**src/rtl/pipe_reg_chain.sv**
```systemverilog
// ============================================================================
// Module   : pipe_reg_chain
// Brief    : Elastic DEPTH-stage valid/ready pipeline register with flush and
//            occupancy count.
// Revision : 1.0 - initial release
// ============================================================================
`default_nettype none

module pipe_reg_chain #(
    parameter int               WIDTH   = 32,
    parameter int               DEPTH   = 1,
    parameter logic [WIDTH-1:0] RST_VAL = '0
) (
    input  logic                       clk,
    input  logic                       rst,
    input  logic                       flush,
    input  logic                       in_valid,
    output logic                       in_ready,
    input  logic [WIDTH-1:0]           in_data,
    output logic                       out_valid,
    input  logic                       out_ready,
    output logic [WIDTH-1:0]           out_data,
    output logic [$clog2(DEPTH+1)-1:0] occupancy
);

    localparam int OCC_W = $clog2(DEPTH + 1);

    logic [DEPTH-1:0] w_valid;
    logic [WIDTH-1:0] w_data [DEPTH];
    logic [DEPTH-1:0] w_move;
    logic [OCC_W-1:0] r_occ;
    logic             w_in_xfer;
    logic             w_out_xfer;

    // A stage may load when it is empty or its contents move on; this lets
    // bubbles collapse even while the tail is stalled.
    assign w_move[DEPTH-1] = ~w_valid[DEPTH-1] | out_ready;

    generate
        for (genvar i = 0; i < DEPTH - 1; i++) begin : g_move
            assign w_move[i] = ~w_valid[i] | w_move[i+1];
        end
    endgenerate

    generate
        for (genvar i = 0; i < DEPTH; i++) begin : g_stage
            logic             w_src_valid;
            logic [WIDTH-1:0] w_src_data;
            logic             r_v;
            logic [WIDTH-1:0] r_d;

            if (i == 0) begin : g_head
                assign w_src_valid = in_valid;
                assign w_src_data  = in_data;
            end else begin : g_body
                assign w_src_valid = w_valid[i-1];
                assign w_src_data  = w_data[i-1];
            end

            always_ff @(posedge clk or negedge rst) begin
                if (!rst) begin
                    r_v <= 1'b0;
                    r_d <= RST_VAL;
                end else if (flush) begin
                    r_v <= 1'b0;
                    r_d <= RST_VAL;
                end else if (w_move[i]) begin
                    r_v <= w_src_valid;
                    if (w_src_valid) begin
                        r_d <= w_src_data;
                    end
                end
            end

            assign w_valid[i] = r_v;
            assign w_data[i]  = r_d;
        end
    endgenerate

    assign in_ready   = w_move[0] & ~flush;
    assign out_valid  = w_valid[DEPTH-1];
    assign out_data   = w_data[DEPTH-1];
    assign w_in_xfer  = in_valid & in_ready;
    assign w_out_xfer = out_valid & out_ready;

    always_ff @(posedge clk or negedge rst) begin
        if (!rst) begin
            r_occ <= '0;
        end else if (flush) begin
            r_occ <= '0;
        end else begin
            r_occ <= r_occ + OCC_W'(w_in_xfer) - OCC_W'(w_out_xfer);
        end
    end

    assign occupancy = r_occ;

endmodule

`default_nettype wire

```
**config.mk**
```make
export PLATFORM = asap7
export DESIGN_NAME = pipe_reg_chain
export DESIGN_NICKNAME = d
export VERILOG_FILES = /design/src/rtl/pipe_reg_chain.sv
export SDC_FILE = /design/constraint.sdc
export NUM_CORES = 1
export LEC_CHECK = 0
export ABC_AREA = 1
export ABC_CLOCK_PERIOD_IN_PS = 382
export BUFFER_PORTS_ARGS = -buffer_cell BUFx2_ASAP7_75t_R
export CAP_MARGIN = 10
export CORE_ASPECT_RATIO = 2
export CORE_MARGIN = 2
export CORE_UTILIZATION = 49
export CORNER = WC
export CTS_CLUSTER_DIAMETER = 20
export CTS_CLUSTER_SIZE = 10
export DETAILED_ROUTE_END_ITERATION = 10
export PLACE_DENSITY_LB_ADDON = 0.1
export SYNTH_ARGS = -nofsm -noshare
export SYNTH_HDL_FRONTEND = slang
export SYNTH_SLANG_ARGS = --single-unit
```
**constraint.sdc**
```tcl
# times in ps, capacitances in fF
create_clock -name clk -period 382 [get_ports clk]
set_input_delay 19.1 -clock clk [delete_from_list [all_inputs] [get_ports clk]]
set_output_delay 19.1 -clock clk [all_outputs]
set_load 1 [all_outputs]
```
# Word level (Yosys, flattened, before mapping)
# Cells that the tools add are included.
# word_totals
ff_bits,34
word_cells,20
# op_classes
addsub,2
n_mux,6
bitwise,6
reduce_logical,3
# op_table
op,count
two-way mux 32 bit,3
nonzero test 2 bit,2
bitwise AND 1 bit,3
two-way mux 1 bit,3
NOT 1 bit,2
AND reduction 2 bit,1
adder 1 bit,1
bitwise OR 1 bit,1
subtractor 1 bit,1

# Logic depth before layout (Yosys ltp)
# Gate-level depths: netlist of the first run.
# depth
ltp_word,7
mapped_depth,5

# Worst setup path after synthesis of the first run
# OpenSTA, ideal clock, no wires.
# synth_timing
path_type,register to register
startpoint,register g_stage[0].r_v (netlist: out_valid)
endpoint,register g_stage[0].r_d[0] (netlist: out_data[0])
arrival_time_ps,267.6
t_required_ps,348.1
path_slack_ps,80.5
path_stages_with_launch,6
path_buffers,1
period_less_slack_ps,301.5
path_cell_list,DFFASRHQNx1 -> NOR2x2 -> AND2x2 -> NOR2x2 -> BUFx3 -> AO21x2
# synth_via
elab_chain_len,4
# synth_rtl
item,line,source
start: declaration,49,logic r_v;
start signal: assignment,68,r_v <= w_src_valid;
NOT 1 bit,37,assign w_move[DEPTH-1] = ~w_valid[DEPTH-1] | out_ready;
bitwise OR 1 bit,37,
nonzero test 2 bit (no source line),-,
AND reduction 2 bit (no source line),-,
end signal: assignment,70,r_d <= w_src_data;
end: declaration,50,logic [WIDTH-1:0] r_d;
# No other way between the ends.
# A chain may end at the register's enable or synchronous reset.

# Worst setup path after layout of the first run
# layout_timing
startpoint,register g_stage[0].r_v (netlist: out_valid)
endpoint,register g_stage[0].r_d[9] (netlist: out_data[9])
# The elaborated chain is that of the path after synthesis.

==> results of run 1 <==
==> cells by family (layout without fill, tap and decap cells) <==
kind of cell           Yosys count  count (layout)  synth area share (%)
flip-flops                      34              34                  55.9
other                            1              34                 0.190
AND/OR/NAND/NOR                 42              42                  17.3
AO/OA/AOI/OAI                   37              37                  16.6
buffers and inverters           42             188                  9.99
==> layout make-up <==
type                       count  area (um^2)
tap                           70         2.04
fill                         210         7.70
inverter                      36         1.60
sequential                    34         12.9
multi-input combinational     79         7.81
timing repair buffer         144         10.6
tie                           34         1.49
clock buffer                   8        0.816
==> cells in the mapped netlist <==
| cell type | count |
|---|---|
| AOI22x1 | 1 |
| NAND3x1 | 2 |
| NOR2x2 | 2 |
| NAND2x2 | 1 |
| BUFx3 | 3 |
| OAI21x1 | 2 |
| INVx2 | 2 |
| NOR2x1 | 34 |
| AND2x2 | 1 |
| DFFASRHQNx1 | 34 |
| TIEHIx1 | 1 |
| AO21x1 | 3 |
| BUFx6f | 3 |
| AO21x2 | 30 |
| NAND2x1 | 2 |
| AOI21x1 | 1 |
| INVx1 | 34 |
==> through the flow <==
| stage | power, mW | cell area, um^2 | cells |
|---|---|---|---|
| floorplan | 0.0861 | 24.5 | 189 |
| global placement | 0.100 | 31.4 | 328 |
| detailed placement | 0.101 | 31.4 | 328 |
| CTS | 0.162 | 36.9 | 401 |
| global route | 0.168 | 37.2 | 405 |
| finish | 0.162 | 37.2 | 405 |
==> critical path, stage by stage (launching register included) <==
cell and delay [ps]:
DFFASRHQNx1 117, NOR2x2 36, AND2x2 43, NOR2x2 16, BUFx2 54, AO21x2 45
==> final timing paths <==
kind / start / to / slack, ps / cells after the start
setup / recovery: out_valid$_DFFE_PN0P_ / out_data[9]$_DFFE_PN0P_ / 40 / 5
hold / removal: rst / out_data[10]$_DFFE_PN0P_ / 1 / 2
setup reg to reg: out_valid$_DFFE_PN0P_ / out_data[9]$_DFFE_PN0P_ / 40 / 5
hold reg to reg: out_data[16]$_DFFE_PN0P_ / out_data[16]$_DFFE_PN0P_ / 115 / 2
max in group asynchronous: rst / out_data[21]$_DFFE_PN0P_ / 325 / 2
min in group clk: in_valid / out_valid$_DFFE_PN0P_ / 16 / 3
==> cell usage in the layout, fill, tap and decap left out <==
cell	Yosys	final
AOI21x1	1	1
BUFx5	0	1
INVx2	2	2
TIEHIx1	1	34
BUFx10	0	1
NAND2x1	2	2
DFFASRHQNx1	34	34
OAI21x1	2	2
NOR2x2	2	2
BUFx2	0	148
NAND2x2	1	1
AND2x2	1	1
AO21x2	30	30
AOI22x1	1	1
BUFx3	3	1
NAND3x1	2	2
INVx1	34	34
BUFx8	0	1
AO21x1	3	3
NOR2x1	34	34
==> power by group through the flow <==
stage / Combinational [mW] / Clock [mW] / Sequential [mW]
2_1_floorplan: 0.0198 / 0 / 0.0662
3_3_place_gp: 0.0339 / 0 / 0.0666
3_5_place_dp: 0.0341 / 0 / 0.0667
4_1_cts: 0.0429 / 0.0543 / 0.0651
5_1_grt: 0.0462 / 0.0568 / 0.0655
6_report: 0.0434 / 0.0537 / 0.0651
==> per-layer routing <==
layer	up-vias	global-route usage, %	wire length, um
M1	786	-	-
M6	0	0	0
M3	132	13.1	310
M2	998	11.4	187
M4	51	2.53	59
M5	0	3.18	49
M7	-	0	0
==> state kept, by name, indices dropped and copies added, names as in the netlist <==
signal     cells
occupancy      1
out_data      32
out_valid      1
==> out/qor.yml, run 1 <==
die_area_um2: 121
p_leak_nw: 382
synth_area_leaders: "DFFASRHQNx1 (56%), AO21x2 (13%), NOR2x1 (13%)"
synth_top_area_share_pct: 55.9
clk_path_buf_depth: 2
cts-root-buf: "BUFx2"
grtUsageTotal_pct: 6.22
area_delta_synth_final_pct: 61.4
die_y_um: 13.7
syn_area_um2: 23.1
rsz0062_at_grt: "no"
crit_path_end_kind: "register"
finalCriticalPeriod_ps: 342
clk_pin_slew_worst_paths_ps: 48
io_pins: 72
start_util_pct: 51.3
cts_tree: "done"
grt_first_pass_wirelength_um: 994
powerDensity_mw_per_mm2: 4360
p_sw_share_pct: 30.7
nNetsFinal: 371
gp_congestion: 0.511
wl_per_cell_um: 1.50
finClkSkew_ps: 6.70
critPathMaxFanout: 13
dp_hpwl_um: 431
maxSlewHeadroom_pct: 29.9
yosys.area.top_type: "DFFASRHQNx1"
arrival_ps: 387
drc: 0
viasPerCell: 4.86
pwr-share-comb_pct: 26.8
seq_area_frac_synth_pct: 55.9
cts_hold_buf: 65
status: "finished clean"
setup_violations: 0
p_clk_share_pct: 33.1
avgSynthCellArea_um2: 0.148
utilization_pct: 82.9
power_frac_seq_pct: 40.1
cts_post_setup_buffers_inserted: 0
clk_latency_ps: 73
drv_slew: 0
htree_levels: 2
crit_type: "reg2reg"
detail-route-antenna-nets: 0
fp.coreArea_um2: 44.9
cts_resized: 0
fin_tns_setup_ps: 0
synth-seq-cells: 34
cts_buffers: 5
clock-sinks: 34
detail_route.iter0.violations: 30
hold_path.class: "in2async"
startpoint_type: "register"
setup_slack_ps: 40.4
hold_ws_ps: 1.31
n_antenna_cell: 0
synth.distinct_cells: 17
port_buffers: 71
std_cell_rows: 35
num_vias: 1967
grt_pass1_vias: 2066
routed_wl_um: 606
place_ws_ps: 49.5
netlist_instances: 156
fmax_mhz: 2930
p_int_uw: 112
grt_max_degree: 35
ys_warn_count: 1
drt_pass1_iterations: 2
vdd_drop_max_mv: 2.51
tightest_slew_ps: 224
drive_above_1_share_pct: 56.1
drv_cap: 0
hold_viol_final: 0
power.switching_uw: 49.8
fin_crit_sh_pct: 89.4
required_ps: 428
overflow: 0
die-width_um: 8.85
No activity file was read; power rests on OpenSTA's default activity.
==> inputs of run 2 (changes only) <==
CELL_PAD_IN_SITES_DETAIL_PLACEMENT = 0   (was not set)
CELL_PAD_IN_SITES_GLOBAL_PLACEMENT = 2   (was not set)
CORE_UTILIZATION = 31   (was 49)
RECOVER_POWER = 25   (was not set)
==> out/qor.yml, run 2 (same netlist as run 1, synthesis figures left out) <==
status: "finished clean"  # unchanged
clock-sinks: 34  # unchanged
die-width_um: 10.1  # was 8.85 um
grt_use_m2_pct: 8.44  # was 11.4%
grt_pass1_vias: 2020  # was 2066
stdcell_count: 423  # was 405
fin_crit_sh_pct: 88.1  # was 89.4%
maxSlewHeadroom_pct: 29.1  # was 29.9%
fin_area_um2: 37.9  # was 37.2 um^2
top_usage_layer: "M3"  # unchanged
clk_pin_slew_worst_paths_ps: 31  # was 48 ps
drt_pass1_iterations: 4  # was 2
std_cell_rows: 44  # was 35
largest_reg_flops: 32  # unchanged
p_clk_share_pct: 36.4  # was 33.1%
wl_m3_um: 290  # was 310 um
worstPathCellList: "NOR2x2 > AND2x2 > NOR2x2 > BUFx3 > AO21x2"  # was NOR2x2 > AND2x2 > NOR2x2 > BUFx2 > AO21x2
p_leak_nw: 386  # was 382 nW
drv_cap: 0  # unchanged
routed_wl_um: 595  # was 606 um
final_common_cell: "BUFx2"  # unchanged
grtUsageTotal_pct: 4.61  # was 6.22%
start_util_pct: 32.4  # was 51.3%
finalCriticalPeriod_ps: 337  # was 342 ps
path_delay_family: "flip-flops"  # unchanged
pwr-share-comb_pct: 25.3  # was 26.8%
overflow: 0  # unchanged
rsz0062_at_grt: "no"  # unchanged
arrival_ps: 387  # about the same
drc: 0  # unchanged
fp.coreArea_um2: 71.2  # was 44.9 um^2
cts-root-buf: "BUFx4"  # was BUFx2
cpMostUsedCell: "NOR2x2"  # unchanged
p_sw_share_pct: 29.2  # was 30.7%
hold_ws_ps: 4.70  # was 1.31 ps
clk_path_buf_depth: 2  # unchanged
finClkSkew_ps: 4.31  # was 6.70 ps
port_buffers: 71  # unchanged
cts_buffers: 5  # unchanged
die_area_um2: 164  # was 121 um^2
use_m3_pct: 9.65  # was 13.1%
n_antenna_cell: 0  # unchanged
hold_viol_final: 0  # unchanged
grt_first_pass_wirelength_um: 966  # was 994 um
power.switching_uw: 49.8  # about the same
wl_m2_um: 216  # was 187 um
num_vias: 1901  # was 1967
fin_tns_setup_ps: 0  # unchanged
cts_tree: "done"  # unchanged
clk_latency_ps: 78  # was 73 ps
total_power_uw: 171  # was 162 uW
cp_num_buf_inv: 1  # unchanged
powerDensity_mw_per_mm2: 4500  # was 4360 mW/mm^2
area_delta_synth_final_pct: 64.3  # was 61.4%
postPlaceCellArea_um2: 31.9  # was 31.4 um^2
crit_path_end_kind: "register"  # unchanged
nNetsFinal: 371  # unchanged
die_y_um: 16.2  # was 13.7 um
drv_slew: 0  # unchanged
drive_above_1_share_pct: 56.1  # unchanged
tightest_slew_ps: 227  # was 224 ps
crit_type: "reg2reg"  # unchanged
power_frac_seq_pct: 38.3  # was 40.1%
gp_congestion: 0.516  # was 0.511
viasPerCell: 4.49  # was 4.86
p_int_uw: 120  # was 112 uW
critPathMaxFanout: 20  # was 13
vdd_drop_max_mv: 1.18  # was 2.51 mV
required_ps: 432  # was 428 ps
dp_cells: 346  # was 328
htree_levels: 2  # unchanged
dp_hpwl_um: 446  # was 431 um
use_m4_pct: 2.24  # was 2.53%
cp_slowest_cell: "DFFASRHQNx1"  # unchanged
wl_m4_um: 47  # was 59 um
detail_route.iter0.violations: 33  # was 30
detail-route-antenna-nets: 0  # unchanged
setup_violations: 0  # unchanged
startpoint_type: "register"  # unchanged
cts_resized: 0  # unchanged
fmax_mhz: 2970  # was 2930 MHz
wl_per_cell_um: 1.41  # was 1.50 um
layout_common_cells: "BUFx2 (143), INVx1 (34), NOR2x1 (34), DFFASRHQNx1 (34), TIEHIx1 (34)"  # was BUFx2 (148), INVx1 (34), NOR2x1 (34), DFFASRHQNx1 (34), TIEHIx1 (34)
hold_path.class: "in2async"  # unchanged
grt_max_degree: 35  # unchanged
critPathMaxStageDelay_ps: 110  # was 117 ps
io_pins: 72  # unchanged
[run 2: cell count changes in the layout (fill, tap and decap cells not counted)]
cell,delta
BUFx2,-5
BUFx4,+5
[run 2: path summary, 6_finish.rpt]
| check | end | from | slack (ps) | cells after the start |
|---|---|---|---|---|
| worst max-delay path | out_data[23]$_DFFE_PN0P_ | out_valid$_DFFE_PN0P_ | 45 | 5 |
| worst min-delay path | out_data[29]$_DFFE_PN0P_ | rst | 5 | 2 |
| worst max register to register | out_data[23]$_DFFE_PN0P_ | out_valid$_DFFE_PN0P_ | 45 | 5 |
| worst min register to register | out_data[17]$_DFFE_PN0P_ | out_data[17]$_DFFE_PN0P_ | 113 | 2 |
| max in group asynchronous | out_data[18]$_DFFE_PN0P_ | rst | 328 | 2 |
| min in group clk | out_valid$_DFFE_PN0P_ | in_valid | 15 | 3 |
[run 2: what timing repair did]
| action | CTS | global route |
|---|---|---|
| setup buffers | 0 | 0 |
| hold endpoints to repair | 68 | 0 |
| hold buffers | 69 | 0 |
[run 2: per-stage QoR]
step / util [%] / setup WS (ps)
floorplan: - / 80.5
global placement: 44.8 / 54.3
detailed placement: 44.8 / 50.1
CTS: 53.2 / 45.6
global route: 53.2 / 34.7
finish: 53.2 / 45.4
[run 2: layout make-up]
| class | count | area, um^2 |
|---|---|---|
| Clock buffer | 8 | 0.962 |
| Inverter | 36 | 1.60 |
| Tie cell | 34 | 1.49 |
| Fill cell | 429 | 33.3 |
| Tap cell | 88 | 2.57 |
| Multi-Input combinational cell | 79 | 7.81 |
| Timing Repair Buffer | 144 | 10.6 |
| Sequential cell | 34 | 12.9 |
[run 2: routing by layer]
| metal | vias to the layer above | part of all wire (%) |
|---|---|---|
| M4 | 42 | 7.9 |
| M2 | 982 | 36 |
| M7 | - | 0 |
| M6 | 0 | 0 |
| M3 | 91 | 49 |
| M5 | 0 | 6.9 |
| M1 | 786 | - |
[run 2: power groups by stage]
| stage | sequential (mW) | clock, mW | combinational (mW) |
|---|---|---|---|
| 2_1_floorplan | 0.0662 | 0 | 0.0198 |
| 4_1_cts | 0.0653 | 0.0634 | 0.0438 |
| 6_report | 0.0652 | 0.0622 | 0.0431 |
| 3_3_place_gp | 0.0667 | 0 | 0.0343 |
| 5_1_grt | 0.0656 | 0.0660 | 0.0461 |
| 3_5_place_dp | 0.0667 | 0 | 0.0344 |
==> inputs of run 3 (changes only) <==
--- a/config.mk
+++ b/config.mk
@@ -7,5 +7,5 @@
 export LEC_CHECK = 0
 export ABC_AREA = 1
-export ABC_CLOCK_PERIOD_IN_PS = 382
+export ABC_CLOCK_PERIOD_IN_PS = 415
 export BUFFER_PORTS_ARGS = -buffer_cell BUFx2_ASAP7_75t_R
 export CAP_MARGIN = 10
@@ -14,9 +14,10 @@
 export CORE_ASPECT_RATIO = 2
 export CORE_MARGIN = 2
-export CORE_UTILIZATION = 31
+export CORE_UTILIZATION = 33
 export CORNER = WC
 export CTS_CLUSTER_DIAMETER = 20
 export CTS_CLUSTER_SIZE = 10
 export DETAILED_ROUTE_END_ITERATION = 10
+export HOLD_SLACK_MARGIN = 3.0
 export PLACE_DENSITY_LB_ADDON = 0.1
 export RECOVER_POWER = 25
==> constraint.sdc (replaced) <==
# times in ps, capacitances in fF
create_clock -name clk -period 415 [get_ports clk]
set_input_delay 20.75 -clock clk [delete_from_list [all_inputs] [get_ports clk]]
set_output_delay 20.75 -clock clk [all_outputs]
set_load 2 [all_outputs]
==> out/qor.yml, run 3 (same netlist as run 1, synthesis figures left out) <==
maxSlewHeadroom_pct: 28.1  # was 29.1%
finClkSkew_ps: 4.71  # was 4.31 ps
overflow: 0  # unchanged
rrSetupSlack_ps: 48  # was 45 ps
drc: 0  # unchanged
n_antenna_cell: 0  # unchanged
finalCriticalPeriod_ps: 367  # was 337 ps
port_buffers: 71  # unchanged
num_vias: 1955  # was 1901
clk_pin_slew_worst_paths_ps: 30  # was 31 ps
drt_pass1_iterations: 2  # was 4
hold_viol_final: 0  # unchanged
utilization_pct: 55.2  # was 53.2%
clock-sinks: 34  # unchanged
detail-route-antenna-nets: 0  # unchanged
io_pins: 72  # unchanged
startpoint_type: "register"  # unchanged
rsz0062_at_grt: "no"  # unchanged
drv_slew: 0  # unchanged
fin_crit_sh_pct: 88.5  # was 88.1%
viasPerCell: 4.69  # was 4.49
die_y_um: 15.8  # was 16.2 um
std_cell_rows: 43  # was 44
required_ps: 467  # was 432 ps
powerDensity_mw_per_mm2: 3970  # was 4500 mW/mm^2
cts_buffers: 5  # unchanged
die-width_um: 9.91  # was 10.1 um
worstPathCellList: "NOR2x2 > AND2x2 > NOR2x2 > AO21x2"  # was NOR2x2 > AND2x2 > NOR2x2 > BUFx3 > AO21x2
grt_first_pass_wirelength_um: 962  # was 966 um
drv_cap: 0  # unchanged
clk_latency_ps: 79  # was 78 ps
routed_wl_um: 608  # was 595 um
p_leak_nw: 377  # was 386 nW
reg2regPathDepth: 4  # was 5
detail_route.iter0.violations: 26  # was 33
largest_reg_flops: 32  # unchanged
layout_common_cells: "BUFx2 (140), INVx1 (34), NOR2x1 (34), DFFASRHQNx1 (34), TIEHIx1 (34)"  # was BUFx2 (143), INVx1 (34), NOR2x1 (34), DFFASRHQNx1 (34), TIEHIx1 (34)
wl_per_cell_um: 1.46  # was 1.41 um
clk_path_buf_depth: 2  # unchanged
area_delta_synth_final_pct: 62.1  # was 64.3%
drive_above_1_share_pct: 55.6  # was 56.1%
critPathMaxStageDelay_ps: 110  # about the same
gp_congestion: 0.485  # was 0.516
cts_post_setup_buffers_inserted: 0  # unchanged
multi_input_area_um2: 7.81  # unchanged
nNetsFinal: 369  # was 371
crit_type: "reg2reg"  # unchanged
grt_pass1_vias: 1956  # was 2020
dp_hpwl_um: 447  # was 446 um
cpMostUsedCell: "NOR2x2"  # unchanged
crit_path_end_kind: "register"  # unchanged
fin_tns_setup_ps: 0  # unchanged
worstReg2RegStart: "out_valid$_DFFE_PN0P_"  # unchanged
crit-reg2reg-capture: "out_data[15]$_DFFE_PN0P_"  # was out_data[23]$_DFFE_PN0P_
grtUsageTotal_pct: 4.83  # was 4.61%
die_area_um2: 157  # was 164 um^2
cts_tree: "done"  # unchanged
htree_levels: 2  # unchanged
tightest_slew_ps: 230  # was 227 ps
grt_max_degree: 35  # unchanged
hold_path.class: "in2async"  # unchanged
cp_slowest_cell: "DFFASRHQNx1"  # unchanged
cts-root-buf: "BUFx4"  # unchanged
fmax_mhz: 2720  # was 2970 MHz
arrival_ps: 419  # was 387 ps
setup_violations: 0  # unchanged
critPathMaxFanout: 32  # was 20
vdd_drop_max_mv: 2.70  # was 1.18 mV
start_util_pct: 34.0  # was 32.4%
n_fill_cell: 446  # was 429
seq_area_um2: 12.9  # unchanged
status: "finished clean"  # unchanged
fp.coreArea_um2: 67.7  # was 71.2 um^2
final_common_cell: "BUFx2"  # unchanged
==> run 3: worst max path at each step <==
stage          slack (ps)                  start  depth (start not counted)                        to
2_1_floorplan         113  out_valid$_DFFE_PN0P_                          5   out_data[0]$_DFFE_PN0P_
3_3_place_gp           54  out_valid$_DFFE_PN0P_                          4  out_data[19]$_DFFE_PN0P_
3_5_place_dp           51  out_valid$_DFFE_PN0P_                          4  out_data[19]$_DFFE_PN0P_
4_1_cts                50  out_valid$_DFFE_PN0P_                          4  out_data[19]$_DFFE_PN0P_
5_1_grt                32  out_valid$_DFFE_PN0P_                          4  out_data[15]$_DFFE_PN0P_
6_report               48  out_valid$_DFFE_PN0P_                          4  out_data[15]$_DFFE_PN0P_
==> run 3: layer usage <==
metal / share of wire, % / track usage (%) / routed length, um
M7: 0 / 0 / 0
M6: 0 / 0 / 0
M4: 8.6 / 2.65 / 52
M5: 8.1 / 2.71 / 49
M2: 34 / 8.61 / 207
M3: 49 / 9.80 / 298
==> run 3: worst max-delay path: cells and delay by family, from the launching register on <==
| family | cells | cell delay [ps] |
|---|---|---|
| simple gates | 3 | 158 |
| flops | 1 | 110 |
| compound gates | 1 | 62 |
==> run 3: metrics by stage <==
stage | power (mW) | std cells | hold WS, ps | setup WS (ps) | instance area, um^2
global placement | 0.0950 | 342 | 47.0 | 54.1 | 31.7
detailed placement | 0.0949 | 342 | 46.8 | 51.0 | 31.7
finish | 0.148 | 417 | 5.77 | 47.7 | 37.4
CTS | 0.150 | 417 | 9.72 | 49.8 | 37.4
floorplan | 0.0814 | 189 | -7.50 | 113 | 24.5
global route | 0.155 | 417 | 9.13 | 32.3 | 37.4
==> run 3: final cells by class <==
type	count	share of cell area, %
inverter	36	4.29
tie	34	3.98
tap	86	6.71
timing repair buffer	142	27.8
multi-input combinational	79	20.9
sequential	34	34.5
clock buffer	6	1.83
==> run 3: repair_timing <==
item,CTS,global route
gates resized for setup,0,0
hold endpoints to repair,68,0
hold buffers,69,0
==> run 3: report_power, final <==
group	internal, mW	switching [mW]	leakage [nW]
combinational	0.0214	0.0200	297
sequential	0.0563	0.00376	69.0
clock	0.0233	0.0232	11.6
total	0.101	0.0469	377
